`config.mk`:
```
export PLATFORM = asap7
export DESIGN_NAME = cram_writer
export DESIGN_NICKNAME = d
export VERILOG_FILES = /design/src/rtl/cram_writer.sv
export SDC_FILE = /design/constraint.sdc
export NUM_CORES = 1
export LEC_CHECK = 0
export BUFFER_PORTS_ARGS = -buffer_cell BUFx2_ASAP7_75t_R
export CORE_MARGIN = 1.2
export CORE_UTILIZATION = 55
export CORNER = WC
export DETAILED_ROUTE_END_ITERATION = 7
export GPL_ROUTABILITY_DRIVEN = 0
export GPL_TIMING_DRIVEN = 0
export MAX_ROUTING_LAYER = M5
export PLACE_DENSITY_LB_ADDON = 0.15
export RECOVER_POWER = 50
export SETUP_SLACK_MARGIN = 10.0
export SKIP_LAST_GASP = 1
export SLEW_MARGIN = 10
export SYNTH_ARGS = -nofsm -noshare
export SYNTH_HDL_FRONTEND = slang
export SYNTH_SLANG_ARGS = --single-unit
```
`constraint.sdc`:
```
# times in ps, capacitances in fF
create_clock -name clk -period 546 [get_ports clk]
set_input_delay 163.8 -clock clk [delete_from_list [all_inputs] [get_ports clk]]
set_output_delay 163.8 -clock clk [all_outputs]
set_load 2 [all_outputs]
```
`src/rtl/cram_writer.sv`:
```
// Z80-side palette RAM (CRAM) write engine: byte-wide register writes build
// 15-bit palette words, which go through a small FIFO and drain into CRAM
// only in cycles granted by the video timing. Also contains a clear sequencer.
// Latency: commit at edge N -> earliest cram_we in the cycle after edge N+1 (needs wslot).
// Backpressure: none towards the Z80; a commit into a full FIFO is dropped and sets ovf.
//
// Ports:
//   clk, rst            clock, synchronous active-high reset
//   zwr_stb/zreg/zdata  Z80 register write (0 index, 1 data low, 2 data high/commit, 3 control)
//   wslot               a CRAM write is permitted at this edge
//   cram_addr/data/we   registered CRAM write port, data = R[14:10] G[9:5] B[4:0]
//   cur_index, autoinc  palette index register and auto-increment enable
//   busy                clear sequence in progress
//   ovf                 sticky: a commit was lost because the FIFO was full
module cram_writer #(
  parameter int DEPTH = 4
) (
  input  logic        clk,
  input  logic        rst,
  input  logic        zwr_stb,
  input  logic [1:0]  zreg,
  input  logic [7:0]  zdata,
  input  logic        wslot,
  output logic [7:0]  cram_addr,
  output logic [14:0] cram_data,
  output logic        cram_we,
  output logic [7:0]  cur_index,
  output logic        autoinc,
  output logic        busy,
  output logic        ovf
);

  localparam int AW = (DEPTH > 1) ? $clog2(DEPTH) : 1;
  localparam int CW = $clog2(DEPTH + 1);

  typedef enum logic [1:0] {
    IDLE,
    DRAIN,
    CLEAR,
    DONE
  } state_t;

  typedef struct packed {
    logic [7:0]  addr;
    logic [14:0] data;
  } entry_t;

  state_t        state;
  entry_t        mem [DEPTH];
  logic [AW-1:0] wr_ptr;
  logic [AW-1:0] rd_ptr;
  logic [CW-1:0] count;
  logic [7:0]    lo_latch;
  logic [7:0]    clr_cnt;

  logic   fifo_full;
  logic   fifo_empty;
  logic   pop;
  logic   push_req;
  logic   push;
  logic   ctrl_wr;
  logic   clr_req;
  entry_t head;
  entry_t push_ent;

  assign fifo_full  = (count == CW'(DEPTH));
  assign fifo_empty = (count == '0);

  // Pops are suspended while the clear sequencer owns the write slots.
  assign pop      = wslot && !fifo_empty && (state != CLEAR);
  assign push_req = zwr_stb && (zreg == 2'd2);
  // A simultaneous pop frees a slot, so a push into a full FIFO still fits.
  assign push     = push_req && (!fifo_full || pop);
  assign ctrl_wr  = zwr_stb && (zreg == 2'd3);
  assign clr_req  = ctrl_wr && zdata[1] && !busy;

  assign head     = mem[rd_ptr];
  assign push_ent = '{addr: cur_index, data: {zdata[6:0], lo_latch}};

  // Storage needs no reset: entries are only read once count says they are valid.
  always_ff @(posedge clk) begin
    if (push) begin
      mem[wr_ptr] <= push_ent;
    end
  end

  always_ff @(posedge clk) begin
    if (rst) begin
      state     <= IDLE;
      wr_ptr    <= '0;
      rd_ptr    <= '0;
      count     <= '0;
      lo_latch  <= '0;
      clr_cnt   <= '0;
      cur_index <= '0;
      autoinc   <= 1'b0;
      busy      <= 1'b0;
      ovf       <= 1'b0;
      cram_addr <= '0;
      cram_data <= '0;
      cram_we   <= 1'b0;
    end else begin
      cram_we <= 1'b0;

      // FIFO drain into CRAM
      if (pop) begin
        cram_we   <= 1'b1;
        cram_addr <= head.addr;
        cram_data <= head.data;
        rd_ptr    <= rd_ptr + AW'(1);
      end
      if (push) begin
        wr_ptr <= wr_ptr + AW'(1);
      end
      case ({push, pop})
        2'b10:   count <= count + CW'(1);
        2'b01:   count <= count - CW'(1);
        default: count <= count;
      endcase

      // Clear sequencer
      case (state)
        IDLE: begin
          if (clr_req) begin
            state <= DRAIN;
            busy  <= 1'b1;
          end
        end
        DRAIN: begin
          // An empty FIFO also means no pop is being issued at this edge.
          if (fifo_empty) begin
            state   <= CLEAR;
            clr_cnt <= '0;
          end
        end
        CLEAR: begin
          if (wslot) begin
            cram_we   <= 1'b1;
            cram_addr <= clr_cnt;
            cram_data <= '0;
            clr_cnt   <= clr_cnt + 8'd1;
            if (clr_cnt == 8'hFF) begin
              state <= DONE;
            end
          end
        end
        DONE: begin
          busy  <= 1'b0;
          state <= IDLE;
        end
        default: state <= IDLE;
      endcase

      // Z80 register writes
      if (zwr_stb) begin
        case (zreg)
          2'd0: cur_index <= zdata;
          2'd1: lo_latch  <= zdata;
          2'd2: begin
            if (push) begin
              if (autoinc) begin
                cur_index <= cur_index + 8'd1;
              end
            end else begin
              ovf <= 1'b1;
            end
          end
          default: begin
            autoinc <= zdata[0];
            if (zdata[2]) begin
              ovf <= 1'b0;
            end
          end
        endcase
      end
    end
  end

endmodule

```
* After elaboration in Yosys (flattened, before gate mapping) *
Memories as Yosys holds them, arrays and structs flattened. A register that Yosys moved wholly into a read port is not among the register bits.
Cells that the tools add are included.

word-level totals
  bits in registers = 60
  bits in writable memories = 92
  input port bits = 14
  word-level logic and storage cells = 98
  memories = 1

operators by class
  $add $sub $neg = 6
  equality and inequality tests = 18
  muxes and demuxes = 30
  bitwise operators = 2
  reductions and logical operators = 28

memories
  name  words  width  rd ports  clocked after memory_dff  write ports  RTL line  source
  mem   4      23     1         1                         1            49        entry_t mem [DEPTH];

operator list
  operator                                                         number
  8-bit 2-to-1 mux                                                 7
  15-bit 2-to-1 mux                                                3
  8-bit case mux with 2 select lines                               2
  8-bit by 1-bit adder with 8-bit output, second input constant    2
  2-bit inequality test, second input constant                     8
  2-bit 2-to-1 mux                                                 6
  4-bit AND reduction                                              3
  2-bit == test, second input constant                             5
  2-bit nonzero test                                               5
  8-bit == test, second input constant                             1
  1-bit 2-to-1 mux                                                 8
  2-bit case mux with 4 select lines                               1
  1-bit logical AND                                                7
  2-bit by 1-bit == test with 1-bit output, second input constant  3
  3-bit case mux with 2 select lines                               1
  2-bit AND reduction                                              3
  2-bit by 1-bit adder with 2-bit output, second input constant    2
  2-bit zero test                                                  2
  1-bit case mux with 2 select lines                               2
  3-bit by 1-bit adder with 3-bit output, second input constant    1
  3-bit == test, second input constant                             1
  1-bit zero test                                                  3
  3-bit zero test                                                  1
  3-bit AND reduction                                              1
  5 further kinds                                                  6

* Depth between registers and ports, before layout *
Gate-level depths: netlist (run 1).

  depth after elaboration = 8
  depth in mapped cells = 8

* Worst setup path before layout (run 1) *
OpenSTA, ideal clock, no wires.

  path kind = input to register
  start point = in wslot
  end point = mem mem[2][21] (netlist name)
  library setup time = 28.7 ps
  arrival = 435.3 ps
  data required time = 517.3 ps
  slack = 82.1 ps
  stages on the path = 7
  path through = BUFx2 > OA21x2 > OA211x2 > BUFx12f > BUFx12f > AO21x1 > OA21x2

on the way
  word-level cells in the longest chain between the ends = 6

ends and longest elaborated chain
  what                                    RTL line  source
  from (decl)                             23        input logic wslot,
  1-bit logical AND (2 in series)         70        assign pop = wslot && !fifo_empty && (state != CLEAR);
  1-bit logical OR                        73        assign push = push_req && (!fifo_full || pop);
  1-bit logical AND                       73
  1-bit 2-to-1 mux                        82        if (push) begin
  1-bit 2-to-1 mux (implied by the code)  83        mem[wr_ptr] <= push_ent;
  to (decl)                               49

Every way passes these cells.

* Final worst setup path (run 1) *
  start point = reg state[0]
  end point = mem mem[2][5] (netlist name)

on the way
  word-level cells in the longest chain between the ends = 6

ends and longest elaborated chain
  what                                    RTL line  source
  from (decl)                             48        state_t state;
  from (signal assigned)                  89        state <= IDLE;
  from (signal assigned)                  125       state <= DRAIN;
  from (signal assigned)                  132       state <= CLEAR;
  2-bit inequality test                   70
  1-bit logical AND                       70
  1-bit logical OR                        73
  1-bit logical AND                       73
  1-bit 2-to-1 mux                        82
  1-bit 2-to-1 mux (implied by the code)  83

Every way passes these cells.

==> results of run 1 <==
## final cells by class
type                            count  area share, %
Clock inverter                      4          0.313
Inverter                          106           3.83
Timing Repair Buffer               46           2.77
Tap cell                          102           2.46
Clock buffer                       27           4.83
Sequential cell                   154           37.1
Multi-Input combinational cell    517           43.4
Buffer                             78           5.28
## kinds of logic after synthesis
| family | count (synthesis) |
|---|---|
| compound gates | 292 |
| simple gates | 224 |
| buf+inv | 184 |
| flops | 154 |
| xor+xnor | 1 |
## layer usage
layer | vias up | part of all wire [%] | track usage [%]
M3 | 525 | 48 | 22.5
M5 | 0 | 1.9 | 2.12
M4 | 56 | 11 | 2.75
M7 | - | 0 | -
M6 | 0 | 0 | -
M1 | 3019 | - | -
M2 | 4267 | 38 | 27.0
## worst max-delay path, cell delays in order, from the launching register on
cell and delay [ps]:
DFFHQNx1 111, INVx1 51, OA21x2 59, OA211x2 64
BUFx2 70, BUFx2 71, AND3x1 49, AOI21x1 17
## state kept, by name, indices dropped and copies added, names as in the netlist, 2 cells and up, named ones only
name	count
cur_index	8
clr_cnt	8
state	2
rd_ptr	2
wr_ptr	2
count	3
lo_latch	8
cram_data	15
cram_addr	8
mem	92
## cells in the final DEF, fill, tap and decap left out, types with 2 or more instances in the layout
cell type	netlist	final
AND2x4	2	2
BUFx4f	2	2
OR2x2	7	7
AOI21x1	68	68
BUFx3	12	6
NAND2x2	3	3
OAI21x1	11	11
AND2x2	22	22
BUFx2	58	114
AO221x1	5	5
AO32x1	2	2
OR4x1	5	5
NAND2x1	69	69
DFFHQNx1	154	154
INVx5	0	3
AO211x2	2	2
NOR2x1	14	14
BUFx24	0	3
OR3x1	33	33
INVx1	105	106
AOI221x1	2	2
BUFx6f	2	2
BUFx10	0	21
OA21x2	94	94
OA211x2	69	69
AND3x1	65	65
BUFx12f	4	2
AO21x1	36	36
## power groups by stage
stage	clock network, W	registers [W]	logic, W
finish	0.000282	0.000361	0.000197
global route	0.000290	0.000363	0.000206
CTS	0.000282	0.000361	0.000197
detailed placement	0	0.000370	0.000197
global placement	0	0.000369	0.000194
floorplan	0	0.000366	0.000163
## per-stage QoR
| stage | area, sq um | hold WS [ps] | worst slack (ps) |
|---|---|---|---|
| 2_1_floorplan | 109 | 75.8 | 82.1 |
| 3_3_place_gp | 115 | 78.1 | 13.7 |
| 3_5_place_dp | 115 | 78.9 | 10.9 |
| 4_1_cts | 122 | 79.1 | 52.4 |
| 5_1_grt | 121 | 80.4 | 24.0 |
| 6_report | 121 | 79.1 | 38.1 |
## worst max-delay path by stage
| stage | start | endpoint | slack (ps) | cells after the start |
|---|---|---|---|---|
| finish | state[0] | mem[2][5] | 38 | 7 |
| global route | state[0] | mem[2][5] | 24 | 7 |
| CTS | cur_index[1] | cur_index[1] | 52 | 2 |
| detailed placement | zreg[0] | mem[2][17] | 11 | 7 |
| global placement | zreg[0] | mem[2][17] | 14 | 7 |
| floorplan | wslot | mem[2][21] | 82 | 7 |
==> metrics.txt, run 1 <==
status=finished, final reports clean; cell count of the worst reg-to-reg path=7; adder-cell share of the synthesized area=0%; IO Count=49; sequential power share=43.0%; internal power=0.000617 W; reg-to-reg startpoint=state[0]; Vias=7867; worst hold-check path type=register to register; area grow syn2layout=11.1%; site row count=51; final cell count without fillers=1034; Hold Crit Endpoint=mem[2][1]; endpoints failing hold=0; die width=16.5 microns; Slew HR=58.0%; Final ANT Viol Nets=0; Simple-Gate Fraction of Synth Area=18.5%; drt initial violations=216; critical path startpoint category=register; drt pass-1 iters=4; Crit Reg-Reg Endpoint=mem[2][5]; Register Area=44.9 sq um; synth warn=1; gr usage total=14.6%; mean number of vias per cell=7.61; root buffer cell=BUFx4; Arr. time, crit path=620 ps; initial core utilization=56.6%; clk buf depth=2; global route overflow=0; CTS tree=built; # hold bufs at CTS=0; Total Nets Final=934; unrepaired setup endpoints after global routing=false; post-route setup TNS=0 ps; sw frac=26.3%; cts repair resizes=0; ANT cells=0; crit path kind=register to register; post-CTS setup buffer count=0; Die Area=271 sq um; hold path start=mem[2][1]; count leader, synth=DFFHQNx1; hold depth=1; P per Cell Area=6930 mW/mm^2; register area share after synthesis=41.2%; M4 wire length=285 microns; clock share of power=33.6%; peak supply drop=2.40 mV; Pins Over Slew Limit=0; Synth top area share=41.2%; largest net degree at the start of global routing=17; sw power=0.000221 W; Tot Pwr=0.000839 W; clock skew=8.73 ps; Worst-path clk slew=23 ps; Slew @ Worst Pin=134 ps; die height=16.5 microns; fillers=1007; ratio of cells with drive above 1 in the final layout=38.2%; synth cell count leaders=DFFHQNx1 (154), INVx1 (105), OA21x2 (94), NAND2x1 (69), OA211x2 (69); DPL Wire Length=1830 microns; Core Region=193 sq um; WL M2=953 microns; Mapped Area=109 sq um; final worst-path cycle share=93.0%; combinational family with the most area after synthesis=compound AO/OA/AOI/OAI gates; global-route wire length before repair=3760 microns; DRC errors left=0; Syn Area/Cell=0.127 sq um; largest area contributor in the netlist=DFFHQNx1; Post-Synthesis Cells=855; placed cells=1003; WL/cell=2.40 microns; final design utilization=62.9%; input/output buffers=46; Post-synth ARST share=0%; ys flop type=DFFHQNx1; worst skew pair latency=125 ps; drt total wl=2480 microns; Post-Synthesis Net Count=869; number of global-route vias before repair=7172; Distinct cells, synth=34; TritonCTS Sinks=154; top cells by area, synth=DFFHQNx1 (41%), OA21x2 (8.8%), OA211x2 (7.4%); Tmin final=508 ps; Leak=1620 nW; post-synthesis compound-gate area fraction=29.6%; crit end category=register; multi-input logic area=52.6 sq um; CTS Buf Count=17; Max Clk Rate=1.97 GHz; Reg2Reg Setup Slack=38 ps; DR WL M3=1200 microns; Seq cells post-synth=154; xor-xnor portion of the synthesized cell area=0.147%; Critical Path RT=659 ps; max-cap viol count=0; Comb pwr share=23.4%; critical path fanouts, max=10; Setup violations, final=0; CTS H-tree depth=4
(Power assumes the default switching activity.)
==> run 2, diff against run 1 <==
- CORE_ASPECT_RATIO: not set -> 1.2
- CTS_BUF_LIST: not set -> BUFx16f_ASAP7_75t_R
==> run 2 against run 1 <==
Worst hold slack got worse by 0.089 ps. Global-route usage fell by 0.29 points. Total power rose by 3.1%. Combinational power barely moved. Core utilization rose by 0.60 points.
==> metrics.txt, run 2 (synthesized netlist as in run 1, its figures left out) <==
die height=17.8 microns; WL/cell=2.30 microns; final cell count without fillers=1045; crit path buf inv count=3; Reg2Reg Setup Slack=89 ps; root buffer cell=BUFx16f; Critical Path RT=611 ps; Crit Reg-Reg Endpoint=wr_ptr[1]; largest net degree at the start of global routing=17; worst skew pair latency=83 ps; Die Area=272 sq um; Total Nets Final=934; drt initial violations=233; Slew @ Worst Pin=138 ps; CTS Buf Count=17; Slew HR=56.9%; Worst-path clk slew=18 ps; post-CTS setup buffer count=0; largest reg by FF count=mem; cell count of the worst reg-to-reg path=6; most common cell after layout, fill and taps aside=DFFHQNx1; Max stage delay on crit path=80 ps; placed cells=1013; die width=15.2 microns; gr usage total=14.3%; drt pass-1 iters=4; input/output buffers=46; TritonCTS Sinks=154; peak supply drop=2.69 mV; Final ANT Viol Nets=0; WL M2=912 microns; worst setup margin=42.8 ps; Tmin final=503 ps; critical path startpoint category=input port; number of global-route vias before repair=7248; P per Cell Area=7040 mW/mm^2; M4 wire length=269 microns; endpoints failing hold=0; Setup violations, final=0; global route overflow=0; Vias=7811; initial core utilization=56.3%; largest registers=mem: 92 flops, cram_data: 15 flops; Arr. time, crit path=568 ps; unrepaired setup endpoints after global routing=false; crit path kind=input port to register; pre-CTS setup slack=12.0 ps; CTS tree=built; CTS H-tree depth=4; # hold bufs at CTS=0; reg-to-reg startpoint=state[0]; crit end category=register; Pins Over Slew Limit=0; Placed Area=116 sq um; critical path fanouts, max=10; worst hold-check path type=register to register; slowest cell on the critical path=BUFx2; Critical Path Sink=wr_ptr[1]; clock skew=7.42 ps; Leak=1650 nW; crit path launch=zreg[0]; ANT cells=0; Top Layer Used=M5; cell family with most CP delay=buffers and inverters; site row count=56; Max Clk Rate=1.99 GHz; mean number of vias per cell=7.47; DRC errors left=0; max-cap viol count=0; cell mode on critical path=BUFx2; DPL Wire Length=1860 microns; CP Depth=7; crit-path cells=BUFx2 > INVx1 > AND2x2 > OA211x2 > NAND2x1 > BUFx2 > AOI21x1; drt total wl=2400 microns; max FFs per register=92; Core Region=194 sq um; final worst-path cycle share=92.2%; ratio of cells with drive above 1 in the final layout=38.2%; commonest non-fill, non-tap cells in the layout=DFFHQNx1 (154), BUFx2 (110), INVx1 (107), OA21x2 (94); Design Area, Final=123 sq um; global-route wire length before repair=3760 microns; status=finished, final reports clean; cts repair resizes=0; DR WL M3=1180 microns; IO Count=49; clk buf depth=2; area grow syn2layout=12.7%; post-route setup TNS=0 ps
[run 2: cell types whose count changed in the layout (fill, tap and decap cells not counted), moves of 2 or more]
| cell | delta |
|---|---|
| BUFx10 | -21 |
| BUFx16f | +18 |
| BUFx2 | -4 |
| INVx2 | +4 |
| BUFx24 | -3 |
| BUFx12f | +2 |
| CKINVDCx5p33 | +2 |
| INVx5 | +2 |
[run 2: report_power, final]
part / internal (W) / leakage [nW] / switching (W)
sequential: 0.000334 / 439 / 0.0000285
combinational: 0.000105 / 1070 / 0.0000903
clock: 0.000185 / 145 / 0.000120
[run 2: worst min path at each step]
stage               from   endpoint  slack, ps  cells past startpoint
6_report       mem[2][1]  mem[2][1]         79                      1
4_1_cts        mem[2][2]  mem[2][2]         79                      1
5_1_grt        mem[2][0]  mem[2][0]         80                      1
2_1_floorplan  mem[2][0]  mem[2][0]         76                      1
3_5_place_dp   mem[2][2]  mem[2][2]         79                      1
3_3_place_gp   mem[2][1]  mem[2][1]         77                      1
[run 2: layer usage]
layer,vias to the layer above,global-route usage [%]
M5,0,2.32
M2,4268,25.8
M4,52,3.08
M1,3020,-
M3,471,22.2
M6,0,-
M7,-,-
[run 2: worst reg2reg max path, delay by kind of cell, from the launching register on]
| kind | cells | stage delay [ps] |
|---|---|---|
| AO/OA/AOI/OAI | 3 | 156 |
| AND/OR/NAND/NOR | 1 | 49 |
| buffers and inverters | 2 | 130 |
| flip-flops | 1 | 109 |
[run 2: through the flow]
stage	power (W)	utilization, %	hold WS (ps)
after CTS	0.000867	63.5	78.9
after detailed placement	0.000567	59.7	78.8
final	0.000865	63.4	79.0
after global routing	0.000889	63.4	80.2
after global placement	0.000563	59.7	77.5
after floorplan	0.000529	-	75.8
[run 2: cell type report]
class	count	area, sq um
inverters	106	4.64
flip-flops and latches	154	44.9
multi-input cells	517	52.5
well taps	112	3.27
clock inverters	14	1.57
plain buffers	78	6.77
clock buffers	18	5.77
repair buffers	46	3.35
fillers	1065	70.7
==> run 3, diff against run 2 <==
- PLACE_DENSITY: not set -> 0.75
- PLACE_DENSITY_LB_ADDON: 0.15 -> not set
==> run 3 against run 2 <==
Fmax up 0.12%. Combinational power about the same. Flip-flop and latch count unchanged. Sequential share of layout area up 0.061 points. Count of clock-buffer cells in the layout unchanged. Sequential power about the same. Die area unchanged. Total power down 0.14%. Worst setup slack better by 0.60 ps. Via count down 2.0%. First-iteration DRC count down 25%. Critical endpoint is now mem[3][21]. Largest power group unchanged.
==> metrics.txt, run 3 (synthesized netlist as in run 1, its figures left out) <==
crit path kind=input port to register; Pins Over Slew Limit=0; area grow syn2layout=12.5%; post-CTS setup buffer count=0; critical path startpoint category=input port; global route overflow=0; final worst-path cycle share=92.1%; gr usage total=14.1%; P per Cell Area=7050 mW/mm^2; crit-path cells=BUFx2 > INVx1 > AND2x2 > OA211x2 > AND2x2 > BUFx2 > OA21x2; critical path fanouts, max=10; cts repair resizes=0; WL M2=939 microns; global-route wire length before repair=3670 microns; Total Nets Final=934; Setup violations, final=0; TritonCTS Sinks=154; Slew HR=57.2%; crit end category=register; Slew @ Worst Pin=137 ps; M4 wire length=264 microns; max FFs per register=92; root buffer cell=BUFx16f; worst skew pair latency=85 ps; most common cell after layout, fill and taps aside=DFFHQNx1; crit path buf inv count=3; Final ANT Viol Nets=0; initial core utilization=56.3%; Max stage delay on crit path=67 ps; number of global-route vias before repair=6910; unrepaired setup endpoints after global routing=false; ANT cells=0; commonest non-fill, non-tap cells in the layout=DFFHQNx1 (154), BUFx2 (110), INVx1 (107), OA21x2 (94); status=finished, final reports clean; DPL Wire Length=1750 microns; largest net degree at the start of global routing=17; drt total wl=2380 microns; Leak=1650 nW; Arr. time, crit path=559 ps; drt initial violations=175; site row count=56; sw power=0.000237 W; clk buf depth=2; DRC errors left=0; CTS H-tree depth=4; input/output buffers=46; sw frac=27.5%; Critical Path RT=603 ps; drt pass-1 iters=4; Comb pwr share=22.5%; mean number of vias per cell=7.32; die height=17.8 microns; Vias=7654; worst setup margin=43.4 ps; Tmin final=503 ps; max-cap viol count=0; Die Area=272 sq um; largest reg by FF count=mem; IO Count=49; endpoints failing hold=0; largest registers=mem: 92 flops, cram_data: 15 flops; Max Clk Rate=1.99 GHz; ratio of cells with drive above 1 in the final layout=38.2%; die width=15.2 microns; Worst-path clk slew=17 ps; slowest cell on the critical path=INVx1; worst hold-check path type=register to register; # hold bufs at CTS=0; DR WL M3=1150 microns; sequential power share=42.0%; post-route setup TNS=0 ps; WL/cell=2.28 microns; internal power=0.000625 W; CTS Buf Count=17; Core Region=194 sq um; CTS tree=built; pre-CTS setup slack=14.3 ps; cell family with most CP delay=buffers and inverters; clock skew=9.45 ps; clock share of power=35.5%; peak supply drop=2.88 mV
-- run 3: layout make-up --
type	instances	area [sq um]
inverter	106	4.64
multi-input combinational	517	52.5
fill	1048	70.9
clock inverter	14	1.37
clock buffer	18	5.77
tap	112	3.27
sequential	154	44.9
timing repair buffer	46	3.35
buffer	78	6.77
-- run 3: worst paths after layout --
path / cells past startpoint / startpoint / slack, ps / to
setup / recovery: 7 / zreg[0] / 43 / mem[3][21]
hold / removal: 1 / mem[2][6] / 78 / mem[2][6]
setup reg to reg: 6 / state[0] / 80 / mem[3][21]
hold reg to reg: 1 / mem[2][6] / 78 / mem[2][6]
-- run 3: stage by stage --
step | util, % | total power (W) | area [sq um] | std cells | hold WS [ps]
4_1_cts | 63.4 | 0.000865 | 123 | 1045 | 78.5
3_5_place_dp | 59.7 | 0.000565 | 116 | 1013 | 78.4
5_1_grt | 63.3 | 0.000885 | 123 | 1045 | 82.7
3_3_place_gp | 59.7 | 0.000563 | 116 | 1013 | 77.7
2_1_floorplan | - | 0.000529 | 109 | 855 | 75.8
6_report | 63.3 | 0.000864 | 123 | 1045 | 77.7
-- run 3: layer usage --
layer / global-route usage [%] / share of wire [%]
M7: - / 0
M6: - / 0
M5: 1.99 / 1.3
M4: 2.56 / 11
M3: 21.4 / 48
M2: 26.7 / 39
-- run 3: worst register-to-register path, delay by kind of cell (launching register included) --
| family | cells | stage delay (ps) |
|---|---|---|
| AOI/OAI and AO/OA | 3 | 167 |
| buffers and inverters | 2 | 118 |
| and+or+nand+nor | 1 | 53 |
| DFF | 1 | 107 |
-- run 3: power by group through the flow --
stage | combinational [W] | sequential, W | clock, W
after detailed placement | 0.000195 | 0.000370 | 0
after global placement | 0.000193 | 0.000369 | 0
after global routing | 0.000205 | 0.000365 | 0.000316
after floorplan | 0.000163 | 0.000366 | 0
final | 0.000195 | 0.000363 | 0.000306
after CTS | 0.000196 | 0.000363 | 0.000306
